File: src/rtl/jk_bank_driver_pkg.sv
// rtl/jk_bank_driver_pkg.sv - shared encodings and helpers for the JK bank driver
// Purpose: request mode encodings, driver FSM state type, error counter width
//          and a saturating increment used by the error counter.
package jk_bank_driver_pkg;

    localparam logic [1:0] MODE_LOAD   = 2'b00;
    localparam logic [1:0] MODE_TOGGLE = 2'b01;
    localparam logic [1:0] MODE_CLEAR  = 2'b10;
    localparam logic [1:0] MODE_HOLD   = 2'b11;

    localparam int ERR_COUNT_W = 8;
    localparam logic [ERR_COUNT_W-1:0] ERR_COUNT_MAX = '1;

    typedef enum logic [1:0] {
        ST_IDLE  = 2'd0,
        ST_DRIVE = 2'd1,
        ST_CHECK = 2'd2
    } state_t;

    function automatic logic [ERR_COUNT_W-1:0] sat_inc(input logic [ERR_COUNT_W-1:0] v);
        return (v == ERR_COUNT_MAX) ? v : v + {{(ERR_COUNT_W-1){1'b0}}, 1'b1};
    endfunction

endpackage

File: src/rtl/jk_bank_driver_excite.sv
// rtl/jk_bank_driver_excite.sv - per-bit JK excitation cell
// Purpose: combinational J/K drive that moves one JK flip-flop from q to t.
// Ports:
//   q    current flip-flop output
//   t    target value
//   hold force J=K=0 regardless of q/t
//   j, k excitation outputs
// DC_POLICY is the value used for the don't-care half of each entry:
// 0 yields hold/set/reset encodings, 1 yields toggle encodings.
module jk_excite #(
    parameter bit DC_POLICY = 1'b0
) (
    input  logic q,
    input  logic t,
    input  logic hold,
    output logic j,
    output logic k
);

    always_comb begin
        j = 1'b0;
        k = 1'b0;
        if (!hold) begin
            if (!q) begin
                j = t;
                k = DC_POLICY;
            end else begin
                j = DC_POLICY;
                k = ~t;
            end
        end
    end

endmodule

File: src/rtl/jk_bank_driver.sv
// rtl/jk_bank_driver.sv - JK flip-flop bank driver with post-drive verification
// Purpose: accepts target requests, drives J/K for one cycle, then compares
//          the bank output with the target and records mismatches.
// Ports:
//   CLK, RST              clock, asynchronous active-high reset
//   IN_VALID/IN_READY     request handshake; IN_MODE selects LOAD/TOGGLE/CLEAR/HOLD
//   IN_DATA               LOAD target or TOGGLE mask
//   Q_FB                  Q outputs of the driven bank
//   J, K                  registered excitation to the bank
//   BUSY, DONE            operation in progress, one-cycle completion pulse
//   ERR, ERR_MASK         sticky mismatch flag, mismatch bits of the latest check
//   ERR_COUNT, ERR_CLR    saturating failed-check count, synchronous clear
module jk_bank_driver
    import jk_bank_driver_pkg::*;
#(
    parameter int WIDTH     = 8,
    parameter bit DC_POLICY = 1'b0
) (
    input  logic                   CLK,
    input  logic                   RST,
    input  logic                   IN_VALID,
    output logic                   IN_READY,
    input  logic [1:0]             IN_MODE,
    input  logic [WIDTH-1:0]       IN_DATA,
    input  logic [WIDTH-1:0]       Q_FB,
    output logic [WIDTH-1:0]       J,
    output logic [WIDTH-1:0]       K,
    output logic                   BUSY,
    output logic                   DONE,
    output logic                   ERR,
    output logic [WIDTH-1:0]       ERR_MASK,
    output logic [ERR_COUNT_W-1:0] ERR_COUNT,
    input  logic                   ERR_CLR
);

    state_t                   state_q, state_d;
    logic [WIDTH-1:0]         target_q, target_d;
    logic [WIDTH-1:0]         j_d, k_d;
    logic [WIDTH-1:0]         mismatch;
    logic [ERR_COUNT_W-1:0]   cnt_base;
    logic                     accept;
    logic                     hold;

    // Ready is gated by RST so nothing can be accepted while reset is held.
    assign IN_READY = (state_q == ST_IDLE) && !RST;
    assign accept   = IN_VALID && IN_READY;
    assign BUSY     = (state_q != ST_IDLE);
    assign hold     = (IN_MODE == MODE_HOLD);
    assign mismatch = Q_FB ^ target_q;
    // ERR_CLR coincident with a failing check clears first, then records.
    assign cnt_base = ERR_CLR ? '0 : ERR_COUNT;

    always_comb begin
        target_d = Q_FB;
        case (IN_MODE)
            MODE_LOAD:   target_d = IN_DATA;
            MODE_TOGGLE: target_d = Q_FB ^ IN_DATA;
            MODE_CLEAR:  target_d = '0;
            default:     target_d = Q_FB;
        endcase
    end

    for (genvar i = 0; i < WIDTH; i++) begin : g_excite
        jk_excite #(.DC_POLICY(DC_POLICY)) u_excite (
            .q    (Q_FB[i]),
            .t    (target_d[i]),
            .hold (hold),
            .j    (j_d[i]),
            .k    (k_d[i])
        );
    end

    always_ff @(posedge CLK or posedge RST) begin
        if (RST) begin
            state_q <= ST_IDLE;
        end else begin
            state_q <= state_d;
        end
    end

    always_comb begin
        state_d = state_q;
        case (state_q)
            ST_IDLE:  if (accept) state_d = ST_DRIVE;
            ST_DRIVE: state_d = ST_CHECK;
            ST_CHECK: state_d = ST_IDLE;
            default:  state_d = ST_IDLE;
        endcase
    end

    always_ff @(posedge CLK or posedge RST) begin
        if (RST) begin
            J         <= '0;
            K         <= '0;
            target_q  <= '0;
            DONE      <= 1'b0;
            ERR       <= 1'b0;
            ERR_MASK  <= '0;
            ERR_COUNT <= '0;
        end else begin
            // J/K default to zero so the drive lasts exactly the DRIVE cycle.
            J    <= '0;
            K    <= '0;
            DONE <= 1'b0;
            if (accept) begin
                target_q <= target_d;
                J        <= j_d;
                K        <= k_d;
            end
            if (ERR_CLR) begin
                ERR       <= 1'b0;
                ERR_MASK  <= '0;
                ERR_COUNT <= '0;
            end
            if (state_q == ST_CHECK) begin
                DONE     <= 1'b1;
                ERR_MASK <= mismatch;
                if (|mismatch) begin
                    ERR       <= 1'b1;
                    ERR_COUNT <= sat_inc(cnt_base);
                end
            end
        end
    end

endmodule

File: config.mk
export PLATFORM = ihp-sg13g2
export DESIGN_NAME = jk_bank_driver
export DESIGN_NICKNAME = d
export VERILOG_FILES = /design/src/rtl/jk_bank_driver_pkg.sv /design/src/rtl/jk_bank_driver_excite.sv /design/src/rtl/jk_bank_driver.sv
export SDC_FILE = /design/constraint.sdc
export NUM_CORES = 1
export LEC_CHECK = 0
export ABC_AREA = 1
export ABC_CLOCK_PERIOD_IN_PS = 2200
export BUFFER_PORTS_ARGS = -buffer_cell sg13g2_buf_4
export CORE_ASPECT_RATIO = 0.8
export CORE_UTILIZATION = 41
export DETAILED_ROUTE_END_ITERATION = 12
export MAX_ROUTING_LAYER = Metal4
export SLEW_MARGIN = 20
export SYNTH_ARGS = -nofsm -noshare
export SYNTH_HDL_FRONTEND = slang
export SYNTH_HIERARCHICAL = 1
export SYNTH_SLANG_ARGS = --single-unit
File: constraint.sdc
create_clock -name CLK -period 2.2 [get_ports CLK]
set_input_delay 0.33 -clock CLK [delete_from_list [all_inputs] [get_ports CLK]]
set_output_delay 0.33 -clock CLK [all_outputs]
set_load 0.02 [all_outputs]
==> results by group, run 1 <==
Clock network
  – Clk sinks: 44
  – Worst-Skew Late Latency: ~230 ps
  – Clock buffer count from CTS: 9
  – CTS clk-pin slew, worst paths: 50 ps
  – # hold bufs at CTS: 0
  – Root Driver: buf_4
  – CTS tree: done
  – # resized after CTS: 0
  – Post CTS Setup Buffer Count: 0
  – Worst-case clock buffer depth: 2
  – H-tree depth: 3

Timing
  – Hold Vio Cnt, Final: 0
  – Post-Route Setup TNS: 0 ps
  – WHS: roughly 270 ps
  – Slew Limit Fails: 0
  – Fin Clk Skew: 5.67 ps
  – Fmax: about 910 MHz
  – Pins over their fanout limit: 0
  – RSZ-0062 raised after global routing: false
  – Endpoints failing setup: 0
  – Period minus WS final: 1100 ps
  – Tcrit/Tclk final: 0.502
  – Slew HR: 0.901
  – Worst Tran Pin Value: about 250 ps

GRT
  – Global Route Usage Sum: 0.0800
  – Pin count of the biggest net entering global routing: 9
  – First-pass GRT wire length: between 10000 and 15000 microns
  – Initial antenna violation count: 0
  – Vias in the first global route: around 1700
  – Grt total ovfl: 0

Route
  – WL/cell: 23.3 microns
  – Top sig layer: Metal4
  – Metal3 wire len: between 3000 and 4000 microns
  – DRT iter0 DRCs: 42
  – Metal4 Wirelength: between 50 and 60 microns
  – Routed length on Metal2: approximately 4000 microns
  – Antenna Nets Post-Route: 0
  – Vias: 1579
  – DRT Wirelength: around 7100 microns
  – # DRC: 0
  – Drt pass-1 iters: 4
  – DR vias/cell: approximately 5.2

Synthesis
  – Synthesized area: about 4000 sq um
  – Avg Inst Size Synth: about 18 sq um
  – Post-synth top area cell: dfrbpq_1
  – Synth Register Bits: 44
  – Dominant synthesized flop cell: dfrbpq_1
  – Synth cell types: 25
  – Area share of the largest cell type after synthesis: 0.541
  – Register area share after synthesis: 0.541
  – Area contributors post-synth: dfrbpq_1 54%, nor3_2 6.6%, xnor2_1 6.2%
  – Syn_nets: ~240
  – Yosys warns: 11
  – Post-synthesis cell count: roughly 220

Layout
  – Fin util: 0.552
  – Diodes inserted: 0
  – Fin area: 5050 sq um
  – Share of cells above drive strength 1: 0.397
  – Layout net count: 325
  – Area Growth Syn to Fin: 26.8%

Power and ir drop
  – VDD IR max: about 3.4 mV
  – Leak Pwr: approximately 0.28 uW
  – Power, Total: 1790 uW
  – PwrDens: about 350 nW/um^2

Worst setup path
  – Slowest stage cell, crit path: dfrbpq_1
  – Slowest stage delay, CP: around 200 ps
  – Crit end category: flop
  – CP Launch Type: flop
  – Worst EP required: 2310 ps
  – Worst-path maximum fanout: 6
  – Crit path arrival time: approximately 1200 ps
  – CP Class: flop to flop
  – Crit-path cells: inv_2 > nand2_2 > nor2_2 > nand2_2 > buf_1 > buf_1 > mux2_1

Flow run
  – Max cap viols: 0

Place
  – DP HPWL: between 5000 and 6000 microns
  – Routability Congestion: between 0.6 and 0.7
  – Placed Instance Area: 4900 sq um
  – Number of port buffers: 57

Floorplan
  – Io pins: 58
  – Core Region: slightly above 9000 sq um
  – Rows: 22
  – Initial core utilization: 0.436
  – Chip Height: about 120 microns
  – TAP cells: 0
  – Die area: between 15000 and 20000 sq um
  – Die width: approximately 150 microns

Hold path
  – Worst hold path type: flop to flop

Outcome
  – Status: completed
critical path, delay by kind of cell, from the launching register on:
| kind | cells | cell delay, ps |
|---|---|---|
| buffers and inverters | 3 | 370 |
| DFF | 1 | 200 |
| and+or+nand+nor | 3 | 260 |
| muxes | 1 | 160 |
stage by stage:
step,setup WS (ps),instances
after floorplan,894,222
after global placement,978,292
after detailed placement,942,292
after CTS,1080,305
after global routing,1020,305
final,1100,305
per-layer routing:
layer | global-route usage | up-vias
Metal1 | - | 898
Metal2 | 0.146 | 670
Metal3 | 0.0904 | 11
Metal4 | 0 | 0
Metal5 | - | -
sequential cells by signal, indices dropped and copies added (netlist names):
name       count
DONE           1
target_q       8
K              8
J              8
state_q        2
ERR_MASK       8
ERR_COUNT      8
ERR            1
area by class of cell:
| class | count | area [sq um] |
|---|---|---|
| Fill cell | 525 | 4090 |
| Sequential cell | 44 | 2160 |
| Multi-Input combinational cell | 146 | 1590 |
| Timing Repair Buffer | 74 | 951 |
| Inverter | 28 | 196 |
| Clock buffer | 9 | 131 |
| Clock inverter | 4 | 21.8 |
worst paths after layout:
kind	startpoint	to	slack [ps]	depth (start not counted)
hold / removal	state_q[1]$_DFFE_PP0P_	state_q[1]$_DFFE_PP0P_	270	1
max in group asynchronous	RST	target_q[1]$_DFFE_PP0P_	1290	4
min in group asynchronous	RST	target_q[6]$_DFFE_PP0P_	420	2
setup reg to reg	state_q[0]$_DFFE_PP0P_	target_q[5]$_DFFE_PP0P_	1100	7
setup / recovery	state_q[0]$_DFFE_PP0P_	target_q[5]$_DFFE_PP0P_	1100	7
hold reg to reg	state_q[1]$_DFFE_PP0P_	state_q[1]$_DFFE_PP0P_	270	1
cell families after synthesis:
group / synth area share
and+or+nand+nor: 0.262
muxes: 0.0364
xor gates and xnor gates: 0.0620
AOI/OAI and AO/OA: 0.0396
buffers and inverters: 0.0583
DFF: 0.541
cells in the final DEF, fill, tap and decap left out:
| cell | netlist | final |
|---|---|---|
| nand3_1 | 1 | 1 |
| and3_1 | 1 | 1 |
| xnor2_1 | 17 | 17 |
| nor2b_2 | 2 | 2 |
| buf_1 | 3 | 17 |
| buf_4 | 1 | 66 |
| nand2_1 | 31 | 31 |
| and2_1 | 2 | 2 |
| nand2b_2 | 1 | 1 |
| nor2_2 | 8 | 8 |
| a21oi_1 | 5 | 5 |
| inv_4 | 2 | 2 |
| nand4_1 | 2 | 2 |
| nor2b_1 | 25 | 25 |
| nor3_1 | 1 | 1 |
| nand2_2 | 8 | 8 |
| nor3_2 | 16 | 16 |
| inv_2 | 18 | 18 |
| inv_1 | 8 | 12 |
| mux2_1 | 8 | 8 |
| a22oi_1 | 2 | 2 |
| o21ai_1 | 10 | 10 |
| dfrbpq_1 | 44 | 44 |
| nand2b_1 | 2 | 2 |
| nor2_1 | 4 | 4 |
power by group:
| part | total, uW | internal [uW] | switching, uW |
|---|---|---|---|
| logic | 253 | 126 | 128 |
| clock network | 340 | 156 | 184 |
| registers | 1190 | 1170 | 25.1 |
synthesized netlist by cell type (all sizes together), types with 3 or more instances:
cell type,n
nor2b,27
buf,4
mux2,8
dfrbpq,44
xnor2,17
a21oi,5
inv,28
o21ai,10
nor2,12
nand2,39
nand2b,3
nor3,17
No activity file was read; power rests on OpenSTA's default activity.
==> run 2: changes to the inputs <==
ABC_CLOCK_PERIOD_IN_PS = 900   (was 2200)
PLACE_DENSITY = 0.67   (was not set)
clock period = 0.9 ns   (was 2.2 ns; I/O delays follow)
==> results by group, run 2 (synthesis gave the netlist of run 1 again) <==
Place
  – Routability Congestion: about 0.6
  – Number of port buffers: between 50 and 60
  – Placed cell count: ~340
  – Placed Instance Area: approximately 5400 sq um
  – DP HPWL: roughly 6000 microns

Floorplan
  – Io pins: 58
  – TAP cells: 0
  – Core Region: between 9000 and 10000 sq um
  – Initial core utilization: 0.436
  – Die area: 17900 sq um
  – Die width: between 100 and 150 microns
  – Chip Height: roughly 120 microns
  – Rows: 22

Layout
  – Fin area: 5730 sq um
  – Most frequent cells in the layout: 67 x buf_4, 53 x buf_1, 37 x dfrbpq_1
  – Multi-input logic area: ~1600 sq um
  – Diodes inserted: 0
  – Fill cells: slightly below 500
  – Layout net count: 377
  – Non-Filler Instances: 360
  – Area Growth Syn to Fin: 43.8%
  – Area taken by flip-flops and latches: approximately 2200 sq um
  – Commonest non-fill, non-tap cell in the layout: buf_4
  – Share of cells above drive strength 1: 0.425
  – Fin util: 0.626

Route
  – Vias: 1775
  – Drt pass-1 iters: 4
  – DRT iter0 DRCs: 64
  – DR vias/cell: around 4.9
  – WL/cell: around 21 microns
  – # DRC: 0
  – Antenna Nets Post-Route: 0
  – DRT Wirelength: roughly 7600 microns

GRT
  – Pin count of the biggest net entering global routing: 9
  – First-pass GRT wire length: 12300 microns
  – Grt total ovfl: 0
  – Global Route Usage Sum: 0.0858
  – Initial antenna violation count: 0
  – Vias in the first global route: slightly below 2000

Clock network
  – Worst-Skew Late Latency: 230 ps
  – Clk sinks: 44
  – Worst-case clock buffer depth: 2
  – Root Driver: buf_4
  – H-tree depth: 3
  – Clock buffer count from CTS: 9
  – CTS clk-pin slew, worst paths: about 50 ps
  – CTS tree: done

Power and ir drop
  – VDD IR max: 8.01 mV
  – Leak Pwr: approximately 0.25 uW
  – Power, Total: around 4600 uW
  – PwrDens: 805 nW/um^2

Outcome
  – Failing checks: setup timing
  – Status: finished, violations left

Timing
  – Period minus WS final: between 900 and 1000 ps
  – Fin Clk Skew: a little under 6 ps
  – Worst Tran Pin Value: approximately 180 ps
  – Tcrit/Tclk final: 1.07
  – Endpoints failing setup: 10
  – Setup WS post-layout: -67.4 ps
  – Slew HR: 0.928
  – Pins over their fanout limit: 0
  – Hold Vio Cnt, Final: 0
  – RSZ-0062 raised after global routing: true
  – Slew Limit Fails: 0
  – Fmax: just over 1000 MHz

Worst setup path
  – Worst EP required: between 1000 and 1500 ps
  – Crit path arrival time: roughly 1100 ps
  – Worst-path maximum fanout: 6
  – CP Launch Type: flop
  – Crit end category: flop
  – CP Class: flop to flop

Flow run
  – Max cap viols: 0

Hold path
  – Worst hold path type: primary input to flop
-- run 2: final timing paths --
kind                                          from                     end  slack [ps]  depth (start not counted)
setup / recovery           target_q[7]$_DFFE_PP0P_  ERR_COUNT[6]$_DFF_PP0_         -70                          9
hold / removal                            IN_VALID          J[5]$_DFF_PP0_         140                          3
setup reg to reg           target_q[7]$_DFFE_PP0P_  ERR_COUNT[6]$_DFF_PP0_         -70                          9
hold reg to reg             state_q[1]$_DFFE_PP0P_  state_q[1]$_DFFE_PP0P_         280                          1
max in group asynchronous                      RST          J[2]$_DFF_PP0_         480                          4
min in group asynchronous                      RST  ERR_COUNT[1]$_DFF_PP0_         200                          2
-- run 2: report_power, final --
group          internal, uW  total (uW)  switching, uW
clock network           418         869            450
registers              2860        2920           58.4
logic                   452         824            372
total                  3730        4610            881
-- run 2: timing repair --
item / CTS / global route
endpoints found under the setup margin: 9 / 32
pin swaps: 4 / 9
hold buffers: 0 / 0
gates resized for setup: 2 / 16
setup buffers: 6 / 6
-- run 2: layer usage --
layer,track usage,wire length [microns],up-vias
Metal5,-,0,-
Metal4,0,44,0
Metal3,0.104,3310,10
Metal2,0.147,4230,758
Metal1,-,-,1007
-- run 2: layout make-up --
type                       count  area share
inverter                      28      0.0358
timing repair buffer         126       0.274
clock inverter                 4     0.00380
clock buffer                  12      0.0266
sequential                    44       0.379
multi-input combinational    146       0.281
-- run 2: worst max-delay path, cell delays in order (launching register included) --
cell and delay (ps):
dfrbpq_2 200, xnor2_1 130, nand2_1 90, nor2_2 80, nand2_2 110, nand2_2 70
nor2b_2 50, nand2b_2 40, nor2_2 40, nor2_2 50
-- run 2: metrics by stage --
stage / setup TNS, ps / hold WS (ps) / setup WS [ps]
floorplan: -434 / 216 / -47.6
global placement: -397 / 253 / -59.2
detailed placement: -566 / 264 / -75.0
CTS: -442 / 108 / -67.3
global route: -1810 / 107 / -178
finish: -455 / 136 / -67.4
==> run 3: changes to the inputs <==
ABC_AREA = not set   (was 1)
CORE_UTILIZATION = 49   (was 41)
PLACE_DENSITY = 0.78   (was 0.67)
==> results by group, run 3 <==
Layout
  – Diodes inserted: 0
  – Share of cells above drive strength 1: 0.367
  – Layout net count: 379
  – Commonest non-fill, non-tap cell in the layout: buf_1
  – Area taken by flip-flops and latches: 2170 sq um
  – Multi-input logic area: 1580 sq um
  – Fin area: 5710 sq um
  – Most frequent cells in the layout: 68 x buf_1, 65 x buf_4, 36 x dfrbpq_1
  – Fill cells: 318
  – Area Growth Syn to Fin: 43.2%

GRT
  – Grt total ovfl: 0
  – First-pass GRT wire length: approximately 13000 microns
  – Pin count of the biggest net entering global routing: 9
  – Vias in the first global route: between 2000 and 2500
  – Initial antenna violation count: 0
  – Global Route Usage Sum: 0.101

Timing
  – RSZ-0062 raised after global routing: true
  – WHS: about 34 ps
  – Slew HR: 0.918
  – Pins over their fanout limit: 0
  – Worst Tran Pin Value: around 200 ps
  – Fin Clk Skew: 6.25 ps
  – Slew Limit Fails: 0
  – Fmax: 904 MHz
  – Hold Vio Cnt, Final: 0
  – Tcrit/Tclk final: 1.23
  – Period minus WS final: approximately 1100 ps
  – Endpoints failing setup: 24
  – Setup WS post-layout: -206 ps

Synthesis
  – Area contributors post-synth: dfrbpq_1 54%, nor3_2 7.0%, xnor2_1 5.8%
  – Yosys warns: 11
  – Syn_nets: 236
  – Area share of the largest cell type after synthesis: 0.541
  – Dominant synthesized flop cell: dfrbpq_1
  – Synthesized area: around 4000 sq um
  – Top-count cell post-synth: dfrbpq_1
  – Avg Inst Size Synth: 18.6 sq um
  – Register area share after synthesis: 0.541
  – Synth Register Bits: 44
  – Synth cell types: 31
  – Synth top cells by count: 44 x dfrbpq_1, 18 x and2_1, 17 x nor3_2, 16 x xnor2_1, 15 x o21ai_1
  – Post-synthesis cell count: ~210
  – Post-synth top area cell: dfrbpq_1

Clock network
  – Root Driver: buf_4
  – Clock buffer count from CTS: 9
  – H-tree depth: 3
  – Clk sinks: 44
  – CTS clk-pin slew, worst paths: roughly 50 ps
  – Worst-Skew Late Latency: between 200 and 250 ps
  – Worst-case clock buffer depth: 2
  – CTS tree: done

Hold path
  – Worst hold path type: primary input to flop
  – Hold path depth: 2
  – Worst Hold Endpoint: ERR_COUNT[4]$_DFF_PP0_
  – Origin of the worst min-delay path: ERR_CLR

Place
  – Routability Congestion: about 0.64
  – DP HPWL: 6570 microns
  – Placed Instance Area: about 5300 sq um
  – Number of port buffers: 57

Worst setup path
  – CP Class: flop to flop
  – Reg-to-Reg End: ERR_COUNT[3]$_DFF_PP0_
  – Worst-path maximum fanout: 5
  – Reg2Reg Depth: 6
  – Worst EP required: 1030 ps
  – Crit end category: flop
  – CP Launch Type: flop
  – R2R setup slack: -210 ps
  – Crit path arrival time: 1230 ps
  – R2r startpoint: target_q[2]$_DFFE_PP0P_

Floorplan
  – Io pins: just under 60
  – Die width: approximately 140 microns
  – Die area: roughly 16000 sq um
  – Chip Height: ~120 microns
  – TAP cells: 0
  – Core Region: around 7600 sq um
  – Rows: 20
  – Initial core utilization: 0.526

Route
  – Drt pass-1 iters: 4
  – Antenna Nets Post-Route: 0
  – DRT Wirelength: a little over 8000 microns
  – DRT iter0 DRCs: 100
  – WL/cell: about 23 microns
  – DR vias/cell: 5.19
  – Vias: ~1900
  – # DRC: 0

Power and ir drop
  – VDD IR max: between 6 and 7 mV
  – Leak Pwr: 0.167 uW
  – PwrDens: just over 800 nW/um^2

Outcome
  – Status: finished, violations left
  – Failing checks: setup timing

Flow run
  – Max cap viols: 0
-- run 3: cell types whose count changed after synthesis, moves of 10 or more --
cell     before  now
and2_1        2   18
inv_2        18    8
nand2_1      31   13
nand3_1       1   12
nor2b_1      25   12
-- run 3: logic make-up (layout without fill, tap and decap cells) --
group,count (synthesis),count (layout),synth area share
compound gates,20,20,0.0482
xor+xnor,16,16,0.0583
flops,44,44,0.541
mux,10,10,0.0460
simple gates,92,92,0.241
buf+inv,32,180,0.0660
-- run 3: what timing repair did --
action / CTS / global route
resized for setup: 14 / 12
setup buffers: 5 / 5
pin swaps: 9 / 5
hold buffers: 0 / 0
setup endpoints to repair: 33 / 37
-- run 3: where the power goes --
part | switching [uW] | internal, uW | total [uW]
sequential | 60.8 | 2870 | 2930
combinational | 366 | 432 | 798
clock | 455 | 418 | 873
total | 882 | 3710 | 4600
-- run 3: area by class of cell --
cell class | instances | area share
clock buffers | 12 | 0.0267
inverters | 23 | 0.0324
flip-flops and latches | 44 | 0.380
clock inverters | 4 | 0.00381
multi-input cells | 138 | 0.277
repair buffers | 141 | 0.280
-- run 3: per-layer routing --
layer   global-route usage  routed length, microns  up-vias
Metal3               0.109                    3340       40
Metal2               0.192                    4600      808
Metal1                   -                       -     1031
Metal5                   -                       0        -
Metal4                   0                     223        0
-- run 3: worst max path at each step --
stage               cells after the start  slack, ps                     from                 endpoint
global route                            6       -270  target_q[6]$_DFFE_PP0P_   ERR_COUNT[3]$_DFF_PP0_
finish                                  6       -210  target_q[2]$_DFFE_PP0P_   ERR_COUNT[3]$_DFF_PP0_
global placement                        7       -190                  Q_FB[2]   ERR_COUNT[3]$_DFF_PP0_
floorplan                               6       -120   state_q[0]$_DFFE_PP0P_  target_q[0]$_DFFE_PP0P_
detailed placement                      7       -210                  Q_FB[6]   ERR_COUNT[3]$_DFF_PP0_
CTS                                     6       -190  target_q[2]$_DFFE_PP0P_   ERR_COUNT[3]$_DFF_PP0_
-- run 3: critical path, cell delays in order (launching register included) --
cell and delay, ps:
dfrbpq_2 200, xnor2_1 130, nand4_1 210, o21ai_1 140, buf_2 120, nor4_1 40
or3_1 150
-- run 3: per-stage QoR --
| stage | utilization | power, uW | std cells | setup slack, ps | TNS [ps] |
|---|---|---|---|---|---|
| 3_5_place_dp | 0.702 | 3680 | 338 | -208 | -2630 |
| 2_1_floorplan | - | 3310 | 214 | -116 | -1730 |
| 5_1_grt | 0.753 | 4770 | 362 | -272 | -3300 |
| 6_report | 0.753 | 4600 | 362 | -206 | -1930 |
| 3_3_place_gp | 0.702 | 3650 | 338 | -186 | -1940 |
| 4_1_cts | 0.740 | 4580 | 359 | -188 | -1560 |
